This design was run with a modified .lib file in place of the original IHP SG13G2 PDK's. Gate delays, capacitances and power were changed (see the excerpt below), so these are not the results of the original IHP SG13G2. The PDK's .lef, .gds and wire RC files are unchanged.

===== config.mk =====
export PLATFORM = ihp-sg13g2
export DESIGN_NAME = multicycle_control
export DESIGN_NICKNAME = d
export VERILOG_FILES = /design/src/rtl/multicycle_control.sv
export SDC_FILE = /design/constraint.sdc
export NUM_CORES = 1
export LEC_CHECK = 0
export ABC_AREA = 1
export BUFFER_PORTS_ARGS = -buffer_cell sg13g2_buf_2
export CAP_MARGIN = 40
export CORE_MARGIN = 24
export CORE_UTILIZATION = 58
export CTS_BUF_LIST = sg13g2_buf_8 sg13g2_buf_16
export DETAILED_ROUTE_END_ITERATION = 8
export GPL_TIMING_DRIVEN = 0
export LIB_FILES = /design/modified/sg13g2_stdcell_typ_1p20V_25C.lib
export MAX_ROUTING_LAYER = Metal4
export PLACE_DENSITY = 0.95
export REMOVE_ABC_BUFFERS = 1
export SYNTH_ARGS = -nofsm -noshare
export SYNTH_HDL_FRONTEND = slang
export SYNTH_SLANG_ARGS = --single-unit
export TNS_END_PERCENT = 100

===== constraint.sdc =====
create_clock -name clk -period 2.75 [get_ports clk]
set_input_delay 0.1375 -clock clk [delete_from_list [all_inputs] [get_ports clk]]
set_output_delay 0.1375 -clock clk [all_outputs]
set_load 0.1 [all_outputs]

===== src/rtl/multicycle_control.sv =====
// Control FSM for a multicycle 16-bit MIPS-style datapath.
// Sequences fetch/decode/execute/writeback, drives the datapath strobes and
// selects, handshakes with a wait-state memory, counts retired instructions
// and halts on an undefined opcode or a memory wait overrun.
module multicycle_control #(
  parameter int WAIT_LIMIT = 15,
  parameter int COUNT_W    = 16
) (
  input  logic               clk,
  input  logic               rst_n,
  input  logic               run,
  input  logic [3:0]         opcode,
  input  logic               zero,
  input  logic               mem_ready,
  output logic               mem_req,
  output logic               mem_we,
  output logic               i_or_d,
  output logic               ir_write,
  output logic               pc_write,
  output logic               pc_src,
  output logic               reg_write,
  output logic               reg_dst,
  output logic               mem_to_reg,
  output logic               alu_src_a,
  output logic [1:0]         alu_src_b,
  output logic [2:0]         alu_ctrl,
  output logic [3:0]         state,
  output logic [COUNT_W-1:0] instr_count,
  output logic               illegal,
  output logic               timeout
);

  typedef enum logic [3:0] {
    S_FETCH    = 4'd0,
    S_DECODE   = 4'd1,
    S_EXEC_R   = 4'd2,
    S_R_WB     = 4'd3,
    S_EXEC_I   = 4'd4,
    S_I_WB     = 4'd5,
    S_MEM_ADDR = 4'd6,
    S_MEM_RD   = 4'd7,
    S_MEM_WB   = 4'd8,
    S_MEM_WR   = 4'd9,
    S_BRANCH   = 4'd10,
    S_HALT     = 4'd15
  } state_t;

  // Opcodes
  localparam logic [3:0] OP_ADD  = 4'b0000;
  localparam logic [3:0] OP_SUB  = 4'b0001;
  localparam logic [3:0] OP_AND  = 4'b0010;
  localparam logic [3:0] OP_OR   = 4'b0011;
  localparam logic [3:0] OP_ADDI = 4'b0100;
  localparam logic [3:0] OP_LW   = 4'b0101;
  localparam logic [3:0] OP_SW   = 4'b0110;
  localparam logic [3:0] OP_SLT  = 4'b0111;
  localparam logic [3:0] OP_BEQ  = 4'b1000;
  localparam logic [3:0] OP_BNE  = 4'b1001;

  // ALU operation codes
  localparam logic [2:0] ALU_AND = 3'b000;
  localparam logic [2:0] ALU_OR  = 3'b001;
  localparam logic [2:0] ALU_ADD = 3'b010;
  localparam logic [2:0] ALU_SUB = 3'b110;
  localparam logic [2:0] ALU_SLT = 3'b111;

  // ALU operand B selects
  localparam logic [1:0] B_REG   = 2'b00;
  localparam logic [1:0] B_TWO   = 2'b01;
  localparam logic [1:0] B_SEXT  = 2'b10;
  localparam logic [1:0] B_SEXT2 = 2'b11;

  // Wait count at which a still-stalled access gives up: the access has then
  // spent WAIT_LIMIT cycles with mem_ready low.
  localparam logic [7:0] WAIT_LAST = 8'(WAIT_LIMIT - 1);

  state_t             state_q, state_d;
  logic [7:0]         wait_q, wait_d;
  logic [COUNT_W-1:0] count_q, count_d;
  logic               illegal_q, illegal_d;
  logic               timeout_q, timeout_d;
  logic               retire;

  // Raw strobes before reset gating
  logic mem_req_s, mem_we_s, ir_write_s, pc_write_s, reg_write_s;

  // State, wait counter, retirement counter and sticky halt flags
  always_ff @(posedge clk or negedge rst_n) begin
    if (!rst_n) begin
      state_q   <= S_FETCH;
      wait_q    <= '0;
      count_q   <= '0;
      illegal_q <= 1'b0;
      timeout_q <= 1'b0;
    end else begin
      state_q   <= state_d;
      wait_q    <= wait_d;
      count_q   <= count_d;
      illegal_q <= illegal_d;
      timeout_q <= timeout_d;
    end
  end

  // Next-state, wait/timeout tracking and per-state datapath controls
  always_comb begin
    state_d     = state_q;
    wait_d      = '0;
    illegal_d   = illegal_q;
    timeout_d   = timeout_q;
    retire      = 1'b0;
    mem_req_s   = 1'b0;
    mem_we_s    = 1'b0;
    ir_write_s  = 1'b0;
    pc_write_s  = 1'b0;
    reg_write_s = 1'b0;
    i_or_d      = 1'b0;
    pc_src      = 1'b0;
    reg_dst     = 1'b0;
    mem_to_reg  = 1'b0;
    alu_src_a   = 1'b0;
    alu_src_b   = B_REG;
    alu_ctrl    = ALU_AND;

    case (state_q)
      S_FETCH: begin
        // PC + 2 computed alongside the instruction read
        mem_req_s = run;
        alu_src_b = B_TWO;
        alu_ctrl  = ALU_ADD;
        if (run) begin
          if (mem_ready) begin
            ir_write_s = 1'b1;
            pc_write_s = 1'b1;
            state_d    = S_DECODE;
          end else if (wait_q == WAIT_LAST) begin
            timeout_d = 1'b1;
            state_d   = S_HALT;
          end else begin
            wait_d = wait_q + 8'd1;
          end
        end
      end

      S_DECODE: begin
        // Branch target PC + (sext << 1) lands in ALUOut for a possible BRANCH
        alu_src_b = B_SEXT2;
        alu_ctrl  = ALU_ADD;
        case (opcode)
          OP_ADD, OP_SUB, OP_AND, OP_OR, OP_SLT: state_d = S_EXEC_R;
          OP_ADDI:                               state_d = S_EXEC_I;
          OP_LW, OP_SW:                          state_d = S_MEM_ADDR;
          OP_BEQ, OP_BNE:                        state_d = S_BRANCH;
          default: begin
            illegal_d = 1'b1;
            state_d   = S_HALT;
          end
        endcase
      end

      S_EXEC_R: begin
        alu_src_a = 1'b1;
        alu_src_b = B_REG;
        case (opcode)
          OP_SUB:  alu_ctrl = ALU_SUB;
          OP_AND:  alu_ctrl = ALU_AND;
          OP_OR:   alu_ctrl = ALU_OR;
          OP_SLT:  alu_ctrl = ALU_SLT;
          default: alu_ctrl = ALU_ADD;
        endcase
        state_d = S_R_WB;
      end

      S_R_WB: begin
        reg_write_s = 1'b1;
        reg_dst     = 1'b1;
        retire      = 1'b1;
        state_d     = S_FETCH;
      end

      S_EXEC_I: begin
        alu_src_a = 1'b1;
        alu_src_b = B_SEXT;
        alu_ctrl  = ALU_ADD;
        state_d   = S_I_WB;
      end

      S_I_WB: begin
        reg_write_s = 1'b1;
        retire      = 1'b1;
        state_d     = S_FETCH;
      end

      S_MEM_ADDR: begin
        alu_src_a = 1'b1;
        alu_src_b = B_SEXT;
        alu_ctrl  = ALU_ADD;
        state_d   = (opcode == OP_LW) ? S_MEM_RD : S_MEM_WR;
      end

      S_MEM_RD: begin
        mem_req_s = 1'b1;
        i_or_d    = 1'b1;
        if (mem_ready) begin
          state_d = S_MEM_WB;
        end else if (wait_q == WAIT_LAST) begin
          timeout_d = 1'b1;
          state_d   = S_HALT;
        end else begin
          wait_d = wait_q + 8'd1;
        end
      end

      S_MEM_WB: begin
        reg_write_s = 1'b1;
        mem_to_reg  = 1'b1;
        retire      = 1'b1;
        state_d     = S_FETCH;
      end

      S_MEM_WR: begin
        // A store only retires when the memory accepts it
        mem_req_s = 1'b1;
        mem_we_s  = 1'b1;
        i_or_d    = 1'b1;
        if (mem_ready) begin
          retire  = 1'b1;
          state_d = S_FETCH;
        end else if (wait_q == WAIT_LAST) begin
          timeout_d = 1'b1;
          state_d   = S_HALT;
        end else begin
          wait_d = wait_q + 8'd1;
        end
      end

      S_BRANCH: begin
        alu_src_a  = 1'b1;
        alu_src_b  = B_REG;
        alu_ctrl   = ALU_SUB;
        pc_src     = 1'b1;
        pc_write_s = ((opcode == OP_BEQ) &&  zero) ||
                     ((opcode == OP_BNE) && !zero);
        retire     = 1'b1;
        state_d    = S_FETCH;
      end

      S_HALT: begin
        state_d = S_HALT;
      end

      default: begin
        // Unused encodings recover to a clean fetch
        state_d = S_FETCH;
      end
    endcase
  end

  // Retired-instruction counter, free-running wrap
  always_comb begin
    count_d = count_q;
    if (retire) begin
      count_d = count_q + COUNT_W'(1);
    end
  end

  // Strobes are masked while reset is asserted so an in-flight access is
  // abandoned immediately rather than at the next clock edge.
  assign mem_req     = mem_req_s   & rst_n;
  assign mem_we      = mem_we_s    & rst_n;
  assign ir_write    = ir_write_s  & rst_n;
  assign pc_write    = pc_write_s  & rst_n;
  assign reg_write   = reg_write_s & rst_n;

  assign state       = state_q;
  assign instr_count = count_q;
  assign illegal     = illegal_q;
  assign timeout     = timeout_q;

endmodule

===== ihp-sg13g2_excerpts/config.mk =====
# From ihp-sg13g2/config.mk (excerpt)
# The design's config.mk overrides what is set with ?=.
export DONT_USE_CELLS += \
sg13g2_lgcp_1 \
sg13g2_sighold \
sg13g2_slgcp_1 \
sg13g2_dfrbp_2
export IO_PLACER_V ?= Metal2
export IO_PLACER_H ?= Metal3
export CORE_MARGIN ?= 17.5
export PLACE_DENSITY ?= 0.65
export MIN_ROUTING_LAYER    ?= Metal2
export MAX_ROUTING_LAYER    ?= Metal5

===== ihp-sg13g2_excerpts/tech.lef =====
# From ihp-sg13g2/lef/sg13g2_tech.lef (excerpt)
LAYER Metal1
  TYPE ROUTING ;
  DIRECTION HORIZONTAL ;
  PITCH 0.42 ;
  WIDTH 0.16 ;
END Metal1
LAYER Metal2
  TYPE ROUTING ;
  DIRECTION VERTICAL ;
  PITCH 0.48 ;
  WIDTH 0.20 ;
END Metal2
LAYER Metal3
  TYPE ROUTING ;
  DIRECTION HORIZONTAL ;
  PITCH 0.42 ;
  WIDTH 0.20 ;
END Metal3
LAYER Metal4
  TYPE ROUTING ;
  DIRECTION VERTICAL ;
  PITCH 0.48 ;
  WIDTH 0.20 ;
END Metal4
LAYER Metal5
  TYPE ROUTING ;
  DIRECTION HORIZONTAL ;
  PITCH 0.42 ;
  WIDTH 0.20 ;
END Metal5
# From ihp-sg13g2/lef/sg13g2_stdcell.lef (excerpt)
SITE CoreSite
  CLASS CORE ;
  SIZE 0.48 BY 3.78 ;
END CoreSite

===== ihp-sg13g2_excerpts/setRC.tcl =====
# From ihp-sg13g2/setRC.tcl (excerpt)
# kohm/um and pF/um, for estimates until the routed wires are extracted.
set_layer_rc -layer Metal2 -resistance 2.53519E-03 -capacitance 1.69121E-04
set_layer_rc -layer Metal3 -resistance 1.54329E-03 -capacitance 1.82832E-04
set_layer_rc -layer Metal4 -resistance 6.31424E-04 -capacitance 1.66454E-04
set_layer_rc -layer Metal5 -resistance 6.84051E-04 -capacitance 8.57431E-05
set_wire_rc -signal -resistance 2.07259E-03 -capacitance 1.73072E-04
set_wire_rc -clock -resistance 2.48603E-03 -capacitance 1.44812E-04

===== ihp-sg13g2_excerpts/modified/cells.lib =====
/* modified .lib (not the original values) */
/* An excerpt, not the whole library; the values are the modified ones that the flow read. It holds,
   for a selection of cell families, the type with the most instances after synthesis of the first
   run. It also covers part of the worst setup path after layout of the first run. Delay tables are
   given for some arcs of that path, cut to the rows and columns near its slews and loads. Where
   several tables fit an arc's edges, the slowest sets its delay; tables that set no delay on this
   path are left out. The other tables are samples, cut to their first index points. Everything else
   is left out. */
/* /design/modified/sg13g2_stdcell_typ_1p20V_25C.lib (modified) */
library (sg13g2_stdcell_typ_1p20V_25C) {
  delay_model : table_lookup;
  capacitive_load_unit (1,pf);
  leakage_power_unit : "1pW";
  time_unit : "1ns";
  voltage_unit : "1V";
  input_threshold_pct_fall : 50;
  input_threshold_pct_rise : 50;
  nom_voltage : 1.2;
  output_threshold_pct_fall : 50;
  output_threshold_pct_rise : 50;
  slew_lower_threshold_pct_fall : 20;
  slew_lower_threshold_pct_rise : 20;
  slew_upper_threshold_pct_fall : 80;
  slew_upper_threshold_pct_rise : 80;
  power_lut_template (POWER_7x7ds1) {
    variable_1 : input_transition_time;
    variable_2 : total_output_net_capacitance;
  }
  lu_table_template (TIMING_DELAY_7x7ds1) {
    variable_1 : input_net_transition;
    variable_2 : total_output_net_capacitance;
  }
  power_lut_template (passive_POWER_7x1ds1) {
    variable_1 : input_transition_time;
  }
  cell (sg13g2_a21oi_1) {
    area : 9.072;
    cell_leakage_power : 264.442;
    pin (Y) {
      direction : "output";
      function : "!((A1*A2)+B1)";
      max_capacitance : 0.3;
      timing () {
        related_pin : "A1";
        timing_sense : negative_unate;
        timing_type : combinational;
        cell_rise (TIMING_DELAY_7x7ds1) {
          index_1 ("0.0186, 0.0966");
          index_2 ("0.001, 0.0234");
          values ( \
            "0.0469102, 0.178703", \
            "0.0726478, 0.211162" \
          );
        }
      }
    }
    pin (A1) {
      direction : "input";
      capacitance : 0.0036167;
    }
    pin (A2) {
      direction : "input";
      capacitance : 0.00365939;
    }
    pin (B1) {
      direction : "input";
      capacitance : 0.00345395;
    }
  }
  cell (sg13g2_and2_1) {
    area : 9.072;
    cell_leakage_power : 304.118;
    pin (X) {
      direction : "output";
      function : "(A*B)";
      max_capacitance : 0.3;
      timing () {
        related_pin : "A";
        timing_sense : positive_unate;
        timing_type : combinational;
        cell_rise (TIMING_DELAY_7x7ds1) {
          index_1 ("0.0186, 0.0966, 0.174");
          index_2 ("0.001, 0.0234");
          values ( \
            "0.0470712, 0.0959082", \
            "0.0699259, 0.119454", \
            "0.0849238, 0.135038" \
          );
        }
      }
    }
    pin (A) {
      direction : "input";
      capacitance : 0.00294937;
    }
    pin (B) {
      direction : "input";
      capacitance : 0.0029419;
    }
  }
  cell (sg13g2_buf_1) {
    area : 7.2576;
    pin (X) {
      direction : "output";
      function : "A";
      max_capacitance : 0.3;
      timing () {
        related_pin : "A";
        timing_sense : positive_unate;
        timing_type : combinational;
        cell_rise (TIMING_DELAY_7x7ds1) {
          index_1 ("0.0186, 0.0966, 0.174");
          index_2 ("0.039, 0.0648");
          values ( \
            "0.112813, 0.163881", \
            "0.136941, 0.18793", \
            "0.152184, 0.203258" \
          );
        }
      }
    }
    pin (A) {
      direction : "input";
      capacitance : 0.00289714;
    }
  }
  cell (sg13g2_dfrbpq_1) {
    area : 48.9888;
    cell_leakage_power : 1220.13;
    pin (Q) {
      direction : "output";
      function : "IQ";
      max_capacitance : 0.3;
      timing () {
        related_pin : "CLK";
        timing_sense : non_unate;
        timing_type : rising_edge;
        cell_rise (TIMING_DELAY_7x7ds1) {
          index_1 ("0.0186, 0.0966, 0.174");
          index_2 ("0.039, 0.0648");
          values ( \
            "0.214546, 0.272761", \
            "0.245539, 0.303463", \
            "0.266224, 0.324139" \
          );
        }
      }
    }
    pin (CLK) {
      direction : "input";
      capacitance : 0.0034344;
      internal_power () {
        rise_power (passive_POWER_7x1ds1) {
          index_1 ("0.0186, 0.0966");
          values ( \
            "0.0107154, 0.0103407" \
          );
        }
      }
    }
    pin (D) {
      direction : "input";
      capacitance : 0.00176033;
    }
    pin (RESET_B) {
      direction : "input";
      capacitance : 0.00630746;
    }
    ff (IQ,IQN) {
      clear : "RESET_B'";
      clocked_on : "CLK";
      next_state : "D";
    }
  }
  cell (sg13g2_inv_1) {
    area : 5.4432;
    cell_leakage_power : 160.028;
    pin (Y) {
      direction : "output";
      function : "!(A)";
      max_capacitance : 0.3;
      internal_power () {
        related_pin : "A";
        rise_power (POWER_7x7ds1) {
          index_1 ("0.0186, 0.0966, 0.174");
          index_2 ("0.001, 0.0234, 0.039");
          values ( \
            "0.00192833, 0.00247971, 0.00247213", \
            "0.00192776, 0.00217278, 0.00227014", \
            "0.00216078, 0.00210204, 0.00216085" \
          );
        }
      }
    }
    pin (A) {
      direction : "input";
      capacitance : 0.00318287;
    }
  }
  cell (sg13g2_inv_4) {
    area : 10.8864;
    pin (Y) {
      direction : "output";
      function : "!(A)";
      max_capacitance : 1.2;
      timing () {
        related_pin : "A";
        timing_sense : negative_unate;
        timing_type : combinational;
        cell_fall (TIMING_DELAY_7x7ds1) {
          index_1 ("0.0966, 0.174, 0.3294");
          index_2 ("0.001, 0.0936, 0.156");
          values ( \
            "0.021107, 0.0776668, 0.102674", \
            "0.0263564, 0.100074, 0.129602", \
            "0.0329042, 0.13362, 0.17165" \
          );
        }
      }
    }
    pin (A) {
      direction : "input";
      capacitance : 0.0124554;
    }
  }
  cell (sg13g2_mux2_2) {
    area : 19.9584;
    cell_leakage_power : 794.88;
    pin (X) {
      direction : "output";
      function : "(!S*A0)+(S*A1)";
      max_capacitance : 0.6;
      timing () {
        related_pin : "A0";
        timing_sense : positive_unate;
        timing_type : combinational;
        cell_rise (TIMING_DELAY_7x7ds1) {
          index_1 ("0.0186, 0.0966");
          index_2 ("0.001, 0.0468");
          values ( \
            "0.063008, 0.117433", \
            "0.0893823, 0.144121" \
          );
        }
      }
    }
    pin (A0) {
      direction : "input";
      capacitance : 0.00418584;
    }
    pin (A1) {
      direction : "input";
      capacitance : 0.00434166;
    }
    pin (S) {
      direction : "input";
      capacitance : 0.00761369;
    }
  }
  cell (sg13g2_nand2_1) {
    area : 7.2576;
    cell_leakage_power : 207.176;
    pin (Y) {
      direction : "output";
      function : "!(A*B)";
      max_capacitance : 0.3;
      timing () {
        related_pin : "A";
        timing_sense : negative_unate;
        timing_type : combinational;
        cell_fall (TIMING_DELAY_7x7ds1) {
          index_1 ("0.0186, 0.0966, 0.174");
          index_2 ("0.001, 0.0234, 0.039");
          values ( \
            "0.0289433, 0.119176, 0.180368", \
            "0.050814, 0.158975, 0.22097", \
            "0.0631418, 0.19315, 0.259382" \
          );
        }
      }
      internal_power () {
        related_pin : "B";
        rise_power (POWER_7x7ds1) {
          index_1 ("0.0186, 0.0966");
          index_2 ("0.001, 0.0234");
          values ( \
            "0.00216751, 0.00233145", \
            "0.001998, 0.00218019" \
          );
        }
      }
    }
    pin (A) {
      direction : "input";
      capacitance : 0.00375171;
    }
    pin (B) {
      direction : "input";
      capacitance : 0.00387156;
    }
  }
  cell (sg13g2_nor2_1) {
    area : 7.2576;
    cell_leakage_power : 237.99;
    pin (Y) {
      direction : "output";
      function : "!(A+B)";
      max_capacitance : 0.3;
    }
    pin (A) {
      direction : "input";
      capacitance : 0.00352719;
    }
    pin (B) {
      direction : "input";
      capacitance : 0.00338611;
    }
  }
  cell (sg13g2_nor2b_1) {
    area : 9.072;
    pin (Y) {
      direction : "output";
      function : "!(A+!B_N)";
      max_capacitance : 0.3;
      timing () {
        related_pin : "A";
        timing_sense : negative_unate;
        timing_type : combinational;
        cell_rise (TIMING_DELAY_7x7ds1) {
          index_1 ("0.0186, 0.0966, 0.174");
          index_2 ("0.001, 0.0234, 0.039");
          values ( \
            "0.0395606, 0.188259, 0.289247", \
            "0.0652446, 0.227763, 0.32888", \
            "0.0790903, 0.265218, 0.36793" \
          );
        }
      }
    }
    pin (A) {
      direction : "input";
      capacitance : 0.00339124;
    }
    pin (B_N) {
      direction : "input";
      capacitance : 0.00262848;
    }
  }
  cell (sg13g2_o21ai_1) {
    area : 9.072;
    cell_leakage_power : 254.546;
    pin (Y) {
      direction : "output";
      function : "!((A1+A2)*B1)";
      max_capacitance : 0.3;
      timing () {
        related_pin : "A2";
        timing_sense : negative_unate;
        timing_type : combinational;
        cell_rise (TIMING_DELAY_7x7ds1) {
          index_1 ("0.0966, 0.174");
          index_2 ("0.001, 0.0234");
          values ( \
            "0.0571333, 0.163795", \
            "0.0705523, 0.186417" \
          );
        }
      }
    }
    pin (A1) {
      direction : "input";
      capacitance : 0.00451788;
    }
    pin (A2) {
      direction : "input";
      capacitance : 0.0044764;
    }
    pin (B1) {
      direction : "input";
      capacitance : 0.0043009;
    }
  }
  cell (sg13g2_xnor2_1) {
    area : 14.5152;
    cell_leakage_power : 459.65;
    pin (Y) {
      direction : "output";
      function : "!(A^B)";
      max_capacitance : 0.3;
    }
    pin (A) {
      direction : "input";
      capacitance : 0.00674615;
    }
    pin (B) {
      direction : "input";
      capacitance : 0.00610597;
    }
  }
  cell (sg13g2_xor2_1) {
    area : 14.5152;
    pin (X) {
      direction : "output";
      function : "(A^B)";
      max_capacitance : 0.3;
      timing () {
        related_pin : "B";
        timing_sense : positive_unate;
        timing_type : combinational;
        when : "!A";
        cell_rise (TIMING_DELAY_7x7ds1) {
          index_1 ("0.0966, 0.174");
          index_2 ("0.001, 0.0234");
          values ( \
            "0.0679526, 0.151575", \
            "0.0815795, 0.165251" \
          );
        }
      }
    }
    pin (A) {
      direction : "input";
      capacitance : 0.00689432;
    }
    pin (B) {
      direction : "input";
      capacitance : 0.00616273;
    }
  }
}

(results with the modified .lib)
# Yosys cells after proc, flatten, opt, wreduce, memory -nomap -nowiden
# Index checks and enable logic that the tools add are counted.
[totals]
reg_bits = 30
in_bits = 9
output_inout_bits = 37
[op_classes]
n_addsub = 2
n_eq_ne = 22
muxes = 32
n_bitwise = 6
n_reduce_logical = 19
[ops]
columns = ["op", "n"]
rows = [
  ["4-bit by 3-bit == test with 1-bit output, second input constant", 8],
  ["4-bit one-hot mux with 8 select lines", 1],
  ["4-bit == test, second input constant", 6],
  ["4-bit two-way mux", 6],
  ["8-bit two-way mux", 3],
  ["16-bit by 1-bit adder with 16-bit output, second input constant", 1],
  ["4-bit by 2-bit == test with 1-bit output, second input constant", 4],
  ["4-bit one-hot mux with 4 select lines", 1],
  ["8-bit one-hot mux with 2 select lines", 1],
  ["1-bit two-way mux", 13],
  ["3-bit one-hot mux with 4 select lines", 1],
  ["4-bit OR reduction", 3],
  ["10-bit OR reduction", 1],
  ["3-bit one-hot mux with 3 select lines", 1],
  ["8-bit by 1-bit adder with 8-bit output, second input constant", 1],
  ["4-bit by 1-bit == test with 1-bit output, second input constant", 2],
  ["8-bit by 4-bit == test with 1-bit output, second input constant", 1],
  ["4-bit logical NOT", 2],
  ["1-bit one-hot mux with 2 select lines", 4],
  ["2-bit OR reduction", 4],
  ["2-bit one-hot mux with 3 select lines", 1],
  ["1-bit bitwise AND", 5],
  ["5-bit OR reduction", 1],
  ["2-bit AND reduction", 2],
  ["other kinds (7)", 8],
]

# Longest topological paths before layout
# Gate-level depths: netlist of the first run.
[depth]
depth_word = 5
depth_mapped = 10
mapped_depth_nobuf = 10

# Worst setup path before layout of the first run
# Ideal clock, no wire load.
[synth_timing]
path_type = "register -> output"
startpoint = "reg state_q[1] (netlist: state[1])"
endpoint = "out pc_write"
arrival_ns = 2.369
path_slack_ns = 0.243
path_stages_with_launch = 6
cell_sequence = "dfrbpq_1 > nor2_1 > and2_1 > nand2_1 > nor3_1 > a21o_1"
[synth_via]
elab_chain_len = 3
elab_cells_between_ends = 4
[synth_lines]
columns = ["element", "line_no", "text"]
rows = [
  ["start: declaration", "77", "state_t state_q, state_d;"],
  ["start signal: assignment", "96", "state_q <= state_d;"],
  ["4-bit == test or 4-bit logical NOT (tied branches)", "124", "case (state_q)"],
  ["1-bit one-hot mux with 2 select lines (*)", "124", ""],
  ["1-bit bitwise AND (*)", "271", "assign pc_write = pc_write_s & rst_n;"],
  ["end: declaration", "19", "output logic pc_write,"],
]
# Every way passes the cells marked *; elsewhere a longest branch is shown, timed or not.

# Worst setup path in the final report of the first run
[layout_timing]
startpoint = "reg state_q[3] (netlist: state[3])"
endpoint = "reg count_q[9] (netlist: instr_count[9])"
[layout_via]
elab_chain_len = 3
elab_cells_between_ends = 7
[layout_lines]
columns = ["element", "line_no", "text"]
rows = [
  ["4-bit == test (tied with other cells)", "124", ""],
  ["4-bit OR reduction (no line)", "-", ""],
  ["1-bit one-hot mux with 2 select lines (*)", "124", ""],
  ["end signal: assignment", "98", "count_q <= count_d;"],
  ["end: declaration", "79", "logic [COUNT_W-1:0] count_q, count_d;"],
]
# Marks and branches as above.
# A chain may end at the register's enable or synchronous reset.

# Use of the excerpt's cells after synthesis of the first run
[synth_cells_by_type]
columns = ["cell_type", "n", "total_area_um2"]
rows = [
  ["inv_1", 42, 228.6],
  ["dfrbpq_1", 30, 1469.7],
  ["nand2_1", 30, 217.7],
  ["o21ai_1", 21, 190.5],
  ["nor2_1", 14, 101.6],
  ["xnor2_1", 11, 159.7],
  ["and2_1", 7, 63.5],
  ["xor2_1", 4, 58.1],
  ["nor2b_1", 4, 36.3],
  ["a21oi_1", 3, 27.2],
  ["mux2_2", 2, 39.9],
  ["inv_4", 1, 10.9],
  ["types not in the excerpt (12)", 47, 477.2],
  ["total", 216, 3080.9],
]

# Cell delays on the worst setup path of the routed design of the first run
# With extracted wires. A load is pins plus wire; the timer also models wire resistance, so a delay can differ from the table's value at that load.
[layout_launch]
path_type = "register -> register"
launch_clock_arrival_ns = 0.1191
[layout_arcs]
columns = ["cell_type", "arc", "edges", "input_wire_delay_ns", "in_slew_ns", "fanout", "load_cap_pF", "arc_delay_ns", "t_out_ns"]
rows = [
  ["dfrbpq_1", "CLK->Q", "rise->rise", 0.0000, 0.0179, 5, 0.0410, 0.2184, 0.3376],
  ["inv_4", "A->Y", "rise->fall", 0.0004, 0.1386, 2, 0.0174, 0.0355, 0.3735],
  ["nor2_2", "B->Y", "fall->rise", 0.0002, 0.0245, 3, 0.0154, 0.0864, 0.4602],
  ["nand2_1", "A->Y", "rise->fall", 0.0002, 0.0932, 4, 0.0242, 0.1600, 0.6203],
  ["o21ai_1", "A2->Y", "fall->rise", 0.0003, 0.1423, 1, 0.0058, 0.0892, 0.7098],
  ["inv_1", "A->Y", "rise->fall", 0.0001, 0.0698, 1, 0.0077, 0.0353, 0.7452],
  ["nand2_2", "A->Y", "fall->rise", 0.0000, 0.0252, 3, 0.0188, 0.0465, 0.7917],
  ["buf_1", "A->X", "rise->rise", 0.0002, 0.0498, 8, 0.0473, 0.1385, 0.9304],
  ["nand3_1", "B->Y", "rise->fall", 0.0006, 0.1400, 2, 0.0107, 0.1484, 1.0793],
  ["nor2b_1", "A->Y", "fall->rise", 0.0000, 0.1137, 1, 0.0114, 0.1463, 1.2256],
  ["xor2_1", "B->X", "rise->rise", 0.0002, 0.1356, 1, 0.0072, 0.0978, 1.3236],
]
[layout_capture]
arrival_ns = 1.3237
required_time_ns = 2.7679
path_slack_ns = 1.4442

(results with the modified .lib)
==> results.toml, run 1 <==
[outcome]
status = "finished clean"

[drt]
routed-wl-metal4_um = 313
remaining_drc_errors = 0
metal2Wirelength_mm = 3.30
route.detailed.vias_per_inst = 5.51
via_count = 1532
detail-route-antenna-nets = 0
wl_mm = 6.25
wl_per_cell_um = 22.5
metal3_wl_mm = 2.64
drt_iter0_markers = 89
drt_pass1_iterations = 4

[pwr]
p_sw_uw = 157
internal_power_uw = 739
power.total_uw = 896
clockPowerShare = 0.354
cellPowerDensity_nw_per_um2 = 239
power.sequential.fraction = 0.623
peakVddDrop_v = 0.00207
power.share.combinational = 0.024
static_leakage_nw = 185
power.switching_fraction = 0.175

[synthesis]
yosys_most_used_dff = "dfrbpq_1"
synthesis.instances = 216
syn-mean-instance-area_um2 = 14.3
synth.distinct_cells = 24
yosysWarningCount = 1
netlist_top_cells_area = "dfrbpq_1, inv_1, nand2_1"
proportion_of_netlist_area_held_by_the_largest_area_contributor = 0.477
count_of_state_elements_after_synthesis = 30
sequential_area_share_after_synthesis = 0.477
synthDominantAreaCellType = "dfrbpq_1"
mapped_cell_area_um2 = 3080

[layout]
fillerInstances = 215
layout.cells.non_filler = 278
area_growth_pct = 21.9
drive_above_1_share = 0.234
layout_common_cells = "buf_2, inv_1, nand2_1, dfrbpq_1, o21ai_1"
finalNetCount = 287
n_antenna_cell = 0
layout.cells.most_common = "buf_2"

[sta]
fanout_violations = 0
final_hold_viol_count = 0
maxSlewViolCount = 0
pin_slew_with_the_least_headroom_to_its_limit_ns = 0.184
fin_worst_skew_ns = 0.00164
holdWs_ns = 0.217
min_period_over_period = 0.475
post-route-min-period_ns = 1.31
timing.max_slew.rel_slack = 0.926
rsz0062_at_grt = "no"
setup_viol_count_final = 0
fin_setup_tns_ns = 0
max_freq_mhz = 766

[worst_setup_path]
end_kind = "flip-flop"
path_buf_inv = 3
crit_required_ns = 2.77
timing.critical_path.slowest_stage_cell = "dfrbpq_1"
crit_family = "simple AND/OR/NAND/NOR gates"
timing_worst_setup_path_type = "reg -> reg"
kind_of_launch_point_of_the_worst_setup_path = "flip-flop"
worstPathArrival_ns = 1.32
crit_path_max_incr_delay_ns = 0.22
cp_max_fo = 8
critical_path.cell_chain = "inv_4 > nor2_2 > nand2_1 > o21ai_1 > inv_1 > nand2_2 > buf_1 > nand3_1 > nor2b_1 > xor2_1"

[grt]
global_route.peak_usage_layer = "Metal2"
grt_first_pass_wirelength_mm = 9.83
track_usage = 0.0878
global_route.usage.metal3 = 0.0922
grt_metal2_use = 0.167
grt.metal4_usage = 0.00326
globalRouteOverflowTotal = 0
via_count_of_the_first_global_routing_pass = 1530
antenna_found_initial = 0
largest_net_degree_at_the_start_of_global_routing = 9

[clock_tree]
numCtsBuffers = 9
ctsHtreeMaxLevel = 3
number_of_sinks_driven_by_the_clock_tree = 30
cts.repair_timing.setup_buffer_count = 0
cts_tree = "built"
cts_max_path_buffers = 2
insertion_delay_ns = 0.12
cts_hold_repair.buffers = 0
cts_resized = 0
worst_setup_hold_path_clk_slew_ns = 0.02
cts_root_buffer = "buf_8"

[die]
core.rowCount = 18
floorplan.die_area_um2 = 14600
core_region_area_um2 = 4930
initial_core_util = 0.625
die_h_um = 121
ioPinCount = 46
die_width_um = 121
num_tap_cells = 0

[hold_path]
holdCritPathClass = "reg -> reg"

[place]
place.detailed.instances = 267
gpl.final_weighted_congestion = 0.616
dp.final_hpwl_mm = 5.03
port_buffers = 45

[job]
maxCapViolations = 0
[cell families after synthesis]
kind of cell	after synthesis	share of synthesized area
muxes	2	0.0130
AOI/OAI and AO/OA	26	0.0789
xor gates and xnor gates	15	0.0707
buffers and inverters	44	0.0801
and+or+nand+nor	99	0.280
DFF	30	0.477
[state kept, by name, summed over array words and instances, names as in the netlist]
register and count:
instr_count 16, wait_q 8, state 4, illegal 1
timeout 1
[through the flow]
stage	util	cell area, um2	worst slack [ns]
final	0.762	3760	1.44
after global routing	0.762	3760	1.30
after CTS	0.762	3760	1.44
after detailed placement	0.716	3530	1.50
after global placement	0.708	3490	1.63
after floorplan	-	3080	0.243
[Yosys cell counts (4+ instances only)]
library cell and number:
nor2_1 14, and3_1 5, nor3_1 8, nand2_1 30, and2_1 7, dfrbpq_1 30, nand2b_1 6, inv_1 42
xor2_1 4, xnor2_1 11, nor2_2 5, nand3_1 12, o21ai_1 21, nor2b_1 4
[power by group through the flow]
stage / clock network, mW / registers (mW) / logic (mW)
floorplan: 0 / 0.561 / 0.00673
global placement: 0 / 0.561 / 0.0190
detailed placement: 0 / 0.561 / 0.0213
CTS: 0.323 / 0.558 / 0.0214
global route: 0.342 / 0.558 / 0.0236
finish: 0.317 / 0.558 / 0.0213
[worst reg2reg max path, stage delays in order, from the launching register on]
cell and delay (ns):
dfrbpq_1 0.22, inv_4 0.04, nor2_2 0.09, nand2_1 0.16, o21ai_1 0.09, inv_1 0.04
nand2_2 0.05, buf_1 0.14, nand3_1 0.15, nor2b_1 0.15, xor2_1 0.10
[metal layers]
metal   vias up  share of wire
Metal5        -              0
Metal4        0          0.050
Metal3       46           0.42
Metal2      653           0.53
Metal1      833              -
[final timing paths]
path | startpoint | to | slack [ns] | depth (start not counted)
setup reg to reg | state[3]$_DFFE_PN0P_ | instr_count[9]$_DFFE_PN0P_ | 1.44 | 10
hold reg to reg | instr_count[15]$_DFFE_PN0P_ | instr_count[15]$_DFFE_PN0P_ | 0.22 | 1
max in group asynchronous | rst_n | instr_count[10]$_DFFE_PN0P_ | 2.20 | 3
setup / recovery | state[3]$_DFFE_PN0P_ | instr_count[9]$_DFFE_PN0P_ | 1.44 | 10
hold / removal | instr_count[15]$_DFFE_PN0P_ | instr_count[15]$_DFFE_PN0P_ | 0.22 | 1
min in group asynchronous | rst_n | state[0]$_DFFE_PN0P_ | 0.28 | 2
[cell type report]
| type | count | area, um2 | share of cell area |
|---|---|---|---|
| timing repair buffer | 51 | 452 | 0.120 |
| clock inverter | 2 | 10.9 | 0.00290 |
| multi-input combinational | 142 | 1360 | 0.363 |
| clock buffer | 9 | 212 | 0.0565 |
| sequential | 30 | 1470 | 0.391 |
| inverter | 44 | 247 | 0.0657 |
Note: power is estimated with default switching activity, not from simulation.
==> run 2, diff against run 1 <==
--- a/config.mk
+++ b/config.mk
@@ -9,13 +9,13 @@
 export BUFFER_PORTS_ARGS = -buffer_cell sg13g2_buf_2
 export CAP_MARGIN = 40
 export CORE_MARGIN = 24
-export CORE_UTILIZATION = 58
+export CORE_UTILIZATION = 49
 export CTS_BUF_LIST = sg13g2_buf_8 sg13g2_buf_16
 export DETAILED_ROUTE_END_ITERATION = 8
 export GPL_TIMING_DRIVEN = 0
 export LIB_FILES = /design/modified/sg13g2_stdcell_typ_1p20V_25C.lib
 export MAX_ROUTING_LAYER = Metal4
-export PLACE_DENSITY = 0.95
+export PLACE_DENSITY = 0.89
 export REMOVE_ABC_BUFFERS = 1
 export SYNTH_ARGS = -nofsm -noshare
 export SYNTH_HDL_FRONTEND = slang
==> constraint.sdc (replaced) <==
create_clock -name clk -period 1.14 [get_ports clk]
set_input_delay 0.057 -clock clk [delete_from_list [all_inputs] [get_ports clk]]
set_output_delay 0.057 -clock clk [all_outputs]
set_load 0.1 [all_outputs]
(results with the modified .lib)
==> run 2 against run 1 <==
Clock power up 140%. Clock skew about the same. Routed wire length down 2.1%. Setup slack worse by 1.4 ns. Combinational power up 140%. Clock-buffer cell count unchanged. Via count up 0.20%. Critical path depth down 2. Sequential share of layout area down 0.91 points. Cell count up 2.9%. Critical path type is now reg -> out. Largest power group unchanged.
==> results.toml, run 2 (synthesis results as in run 1) <==
[grt]
antenna_found_initial = 0
grt_first_pass_wirelength_mm = 9.64
via_count_of_the_first_global_routing_pass = 1551
globalRouteOverflowTotal = 0
largest_net_degree_at_the_start_of_global_routing = 9
track_usage = 0.0759

[sta]
setup_viol_count_final = 0
timing.max_slew.rel_slack = 0.925
fin_setup_tns_ns = 0
final_worst_setup_slack_ns = 0.0710
fanout_violations = 0
min_period_over_period = 0.938
post-route-min-period_ns = 1.07
rsz0062_at_grt = "yes"
pin_slew_with_the_least_headroom_to_its_limit_ns = 0.188
maxSlewViolCount = 0
final_hold_viol_count = 0
fin_worst_skew_ns = 0.00135
max_freq_mhz = 935

[worst_setup_path]
cell_occurring_most_often_along_the_worst_timing_path = "nand2_1"
worstPathArrival_ns = 1.01
end_kind = "output port"
cp_max_fo = 6
critical_path_depth = 8
kind_of_launch_point_of_the_worst_setup_path = "flip-flop"
worstReg2RegStart = "state[2]$_DFFE_PN0P_"
crit_family = "simple AND/OR/NAND/NOR gates"
critical_path.endpoint = "mem_req"
r2r_end = "instr_count[13]$_DFFE_PN0P_"
timing_worst_setup_path_type = "reg -> out"
critical_path.startpoint = "state[2]$_DFFE_PN0P_"
r2r.worst_path.cells = 9
crit_required_ns = 1.08
path_buf_inv = 3
timing.critical_path.slowest_stage_cell = "dfrbpq_2"
critical_path.cell_chain = "inv_1 > nor2_2 > nand2_1 > nand2_1 > nand2b_1 > nand2_1 > inv_1 > buf_2"
setup.reg_to_reg.worst_slack_ns = 0.09
crit_path_max_incr_delay_ns = 0.18

[drt]
detail-route-antenna-nets = 0
remaining_drc_errors = 0
drt_iter0_markers = 100
drt_pass1_iterations = 4
metal2Wirelength_mm = 3.85
metal3_wl_mm = 2.16
route.detailed.vias_per_inst = 5.37
wl_mm = 6.12
wl_per_cell_um = 21.4
via_count = 1535
routed-wl-metal4_um = 117

[clock_tree]
cts_tree = "built"
insertion_delay_ns = 0.12
number_of_sinks_driven_by_the_clock_tree = 30
numCtsBuffers = 9
worst_setup_hold_path_clk_slew_ns = 0.02
cts_root_buffer = "buf_8"
cts_hold_repair.buffers = 0
cts_max_path_buffers = 2
ctsHtreeMaxLevel = 3

[die]
die_h_um = 127
core_region_area_um2 = 5990
die_width_um = 127
ioPinCount = 46
num_tap_cells = 0
initial_core_util = 0.515
core.rowCount = 20
floorplan.die_area_um2 = 16200

[layout]
layout.cells.most_common = "inv_1"
fillerInstances = 332
largest_register_ff_count = 16
multiInputGateArea_um2 = 1390
n_antenna_cell = 0
layout.core_utilization = 0.645
layout_common_cells = "inv_1, buf_2, nand2_1"
drive_above_1_share = 0.266
layout.cells.non_filler = 286
seq_area_um2 = 1480
area_growth_pct = 25.4
finalNetCount = 295

[place]
gpl.final_weighted_congestion = 0.616
port_buffers = 45
place.detailed.instances = 267
dp.final_hpwl_mm = 4.94
preCtsSetupSlack_ns = -0.151

[pwr]
power.total_mw = 2.16
peakVddDrop_v = 0.00948
static_leakage_nw = 257
cellPowerDensity_nw_per_um2 = 558

[hold_path]
holdCritPathClass = "in -> reg"

[outcome]
status = "finished clean"

[job]
maxCapViolations = 0
## run 2: worst min-delay path by stage
stage,from,end,slack [ns],depth (start not counted)
after floorplan,rst_n,illegal$_DFFE_PN0P_,0.14,0
after global placement,instr_count[15]$_DFFE_PN0P_,instr_count[15]$_DFFE_PN0P_,0.21,1
after detailed placement,instr_count[15]$_DFFE_PN0P_,instr_count[15]$_DFFE_PN0P_,0.21,1
after CTS,opcode[3],illegal$_DFFE_PN0P_,0.15,3
after global routing,opcode[3],illegal$_DFFE_PN0P_,0.16,3
final,opcode[3],illegal$_DFFE_PN0P_,0.16,3
## run 2: layout make-up
class	count	area share
Clock buffer	9	0.0549
Clock inverter	2	0.00282
Inverter	44	0.0638
Multi-Input combinational cell	142	0.360
Sequential cell	30	0.382
Timing Repair Buffer	59	0.137
## run 2: per-layer routing
layer	GRT usage	up-vias	share of wire
Metal3	0.0725	34	0.35
Metal1	-	844	-
Metal2	0.156	657	0.63
Metal4	0	0	0.019
Metal5	-	-	0
## run 2: report_power, final
part	total (mW)	switching [mW]	internal [mW]
logic	0.0518	0.0389	0.0129
registers	1.35	0	1.35
clock network	0.759	0.335	0.424
## run 2: repair_timing
item / in CTS / in global routing
pin swaps: 4 / 4
resized for setup: 5 / 9
setup buffers: 3 / 5
endpoints found under the setup margin: 10 / 18
## run 2: worst min-delay path: stages
cell      delay (ns)
buf_2           0.05
nand3_1         0.08
nand2b_1        0.06
## run 2: metrics by stage
stage                     instance area (um2)  hold WS (ns)
after floorplan                          3080         0.136
after global placement                   3490         0.212
after detailed placement                 3530         0.212
after CTS                                3790         0.149
after global routing                     3860         0.163
final                                    3860         0.159
==> run 3, diff against run 2 <==
--- a/config.mk
+++ b/config.mk
@@ -16,7 +16,6 @@
 export LIB_FILES = /design/modified/sg13g2_stdcell_typ_1p20V_25C.lib
 export MAX_ROUTING_LAYER = Metal4
 export PLACE_DENSITY = 0.89
-export REMOVE_ABC_BUFFERS = 1
 export SYNTH_ARGS = -nofsm -noshare
 export SYNTH_HDL_FRONTEND = slang
 export SYNTH_SLANG_ARGS = --single-unit
(results with the modified .lib)
==> run 3 against run 2 <==
Non-clock buffer count fell by 1. Routed wire length fell by 2.2%. Final area grew 1.7%. Clock skew rose by 0.0011 ns. Maximum frequency increased by 1.5%. Power is 2.6% higher. First-iteration DRC count shrank 44%. Global-route usage stayed put. Register-to-register slack barely moved. Via count barely moved. Clock-buffer cell count unchanged. Critical path depth grew 1. Largest cell class unchanged. Highest routed layer unchanged.
==> results.toml, run 3 (synthesis results as in run 1) <==
[outcome]
status = "finished clean"

[sta]
setup_viol_count_final = 0
min_period_over_period = 0.924
post-route-min-period_ns = 1.05
max_freq_mhz = 949
fanout_violations = 0
timing.max_slew.rel_slack = 0.921
rsz0062_at_grt = "no"
pin_slew_with_the_least_headroom_to_its_limit_ns = 0.199
maxSlewViolCount = 0
fin_worst_skew_ns = 0.00241
final_hold_viol_count = 0

[layout]
multiInputGateArea_um2 = 1430
finalNetCount = 294
layout.core_utilization = 0.657
largest_register_ff_count = 16
n_antenna_cell = 0
layout_common_cells = "inv_1, buf_2, dfrbpq_1"
fillerInstances = 305
seq_area_um2 = 1480
area_growth_pct = 27.6
layout.cells.non_filler = 290
drive_above_1_share = 0.317
final_design_area_no_fill_um2 = 3930

[pwr]
peakVddDrop_v = 0.00919
clockPowerShare = 0.368
cellPowerDensity_nw_per_um2 = 563
internal_power_mw = 1.80
power.share.combinational = 0.024
static_leakage_nw = 263
power.switching_fraction = 0.187
power.sequential.fraction = 0.608
p_sw_uw = 413

[worst_setup_path]
cp_max_fo = 5
critical_path.cell_chain = "inv_2 > nor2_2 > nand2_2 > buf_2 > nand2_2 > nand2b_1 > nand2_1 > inv_2 > buf_2"
worstReg2RegStart = "state[3]$_DFFE_PN0P_"
kind_of_launch_point_of_the_worst_setup_path = "flip-flop"
end_kind = "output port"
r2r_end = "instr_count[13]$_DFFE_PN0P_"
crit_required_ns = 1.08
setup.reg_to_reg.worst_slack_ns = 0.10
path_buf_inv = 4
critical_path.startpoint = "state[0]$_DFFE_PN0P_"
r2r.worst_path.cells = 10
worstPathArrival_ns = 1.00
crit_path_max_incr_delay_ns = 0.17
timing_worst_setup_path_type = "reg -> out"
crit_family = "simple AND/OR/NAND/NOR gates"
timing.critical_path.slowest_stage_cell = "dfrbpq_2"

[hold_path]
hold_path_startpoint = "opcode[3]"
hold_end = "illegal$_DFFE_PN0P_"
hold_path_depth = 3
holdCritPathClass = "in -> reg"

[drt]
drt_iter0_markers = 56
maxUsedRoutingLayer = "Metal4"
routed-wl-metal4_um = 80
drt_pass1_iterations = 5
metal2Wirelength_mm = 3.36
wl_mm = 5.99
via_count = 1536
detail-route-antenna-nets = 0
route.detailed.vias_per_inst = 5.30
metal3_wl_mm = 2.55
wl_per_cell_um = 20.6
remaining_drc_errors = 0

[grt]
track_usage = 0.0759
grt_first_pass_wirelength_mm = 9.68
largest_net_degree_at_the_start_of_global_routing = 9
antenna_found_initial = 0
globalRouteOverflowTotal = 0
via_count_of_the_first_global_routing_pass = 1649

[clock_tree]
insertion_delay_ns = 0.12
cts_hold_repair.buffers = 0
cts_max_path_buffers = 2
numCtsBuffers = 9
worst_setup_hold_path_clk_slew_ns = 0.02
ctsHtreeMaxLevel = 3
number_of_sinks_driven_by_the_clock_tree = 30
cts_tree = "built"
cts_root_buffer = "buf_8"

[job]
maxCapViolations = 0

[die]
core.rowCount = 20
num_tap_cells = 0
core_region_area_um2 = 5990
die_h_um = 127
ioPinCount = 46
initial_core_util = 0.515
die_width_um = 127
floorplan.die_area_um2 = 16200

[place]
port_buffers = 45
dp.final_hpwl_mm = 4.90
placedInstanceArea_um2 = 3610
gpl.final_weighted_congestion = 0.638
place.detailed.instances = 267

[synthesis]
synthesis.nets = 225
[run 3: changes by cell type in the layout (fill, tap and decap cells not counted), sizes merged]
cell and delta:
inv +5, buf -1
[run 3: tightest hold or removal path, cell delays in order]
cell	delay, ns
buf_2	0.05
nand3_1	0.08
nand2b_1	0.06
[run 3: layout make-up]
class / instances / share of cell area
clock buffers: 9 / 0.0540
clock inverters: 7 / 0.00969
inverters: 44 / 0.0637
multi-input cells: 142 / 0.365
flip-flops and latches: 30 / 0.376
repair buffers: 58 / 0.132
[run 3: per-stage QoR]
stage	hold slack, ns	setup slack (ns)	TNS, ns	total power, mW
CTS	0.151	0.0449	0	2.23
floorplan	0.136	-0.430	-1.16	1.37
detailed placement	0.213	-0.125	-0.477	1.41
global route	0.167	0.00266	0	2.29
finish	0.158	0.0865	0	2.21
global placement	0.209	0.000965	0	1.40
[run 3: how the worst max path moves through the flow]
stage / endpoint / slack [ns] / cells after the start
after detailed placement: instr_count[3]$_DFFE_PN0P_ / -0.13 / 10
after CTS: instr_count[13]$_DFFE_PN0P_ / 0.04 / 10
after global placement: instr_count[3]$_DFFE_PN0P_ / 0.001 / 9
after global routing: instr_count[3]$_DFFE_PN0P_ / 0.003 / 11
after floorplan: pc_write / -0.43 / 5
final: mem_req / 0.09 / 9
[run 3: repair_timing]
item / 4_1_cts / 5_1_grt
cloned: 0 / 0
setup buffers: 3 / 4
endpoints found under the hold margin: 0 / 0
pin swaps: 2 / 3
resized for setup: 1 / 3
setup endpoints to repair: 8 / 9
[run 3: power groups by stage]
stage / clock (mW) / combinational (mW) / sequential (mW)
final: 0.815 / 0.0527 / 1.35
after global routing: 0.889 / 0.0585 / 1.35
after CTS: 0.835 / 0.0528 / 1.35
after detailed placement: 0 / 0.0528 / 1.35
after global placement: 0 / 0.0479 / 1.35
after floorplan: 0 / 0.0177 / 1.36
[run 3: per-layer routing]
layer / up-vias / track usage
Metal1: 842 / -
Metal2: 675 / 0.138
Metal3: 19 / 0.0861
Metal5: - / -
Metal4: 0 / 0
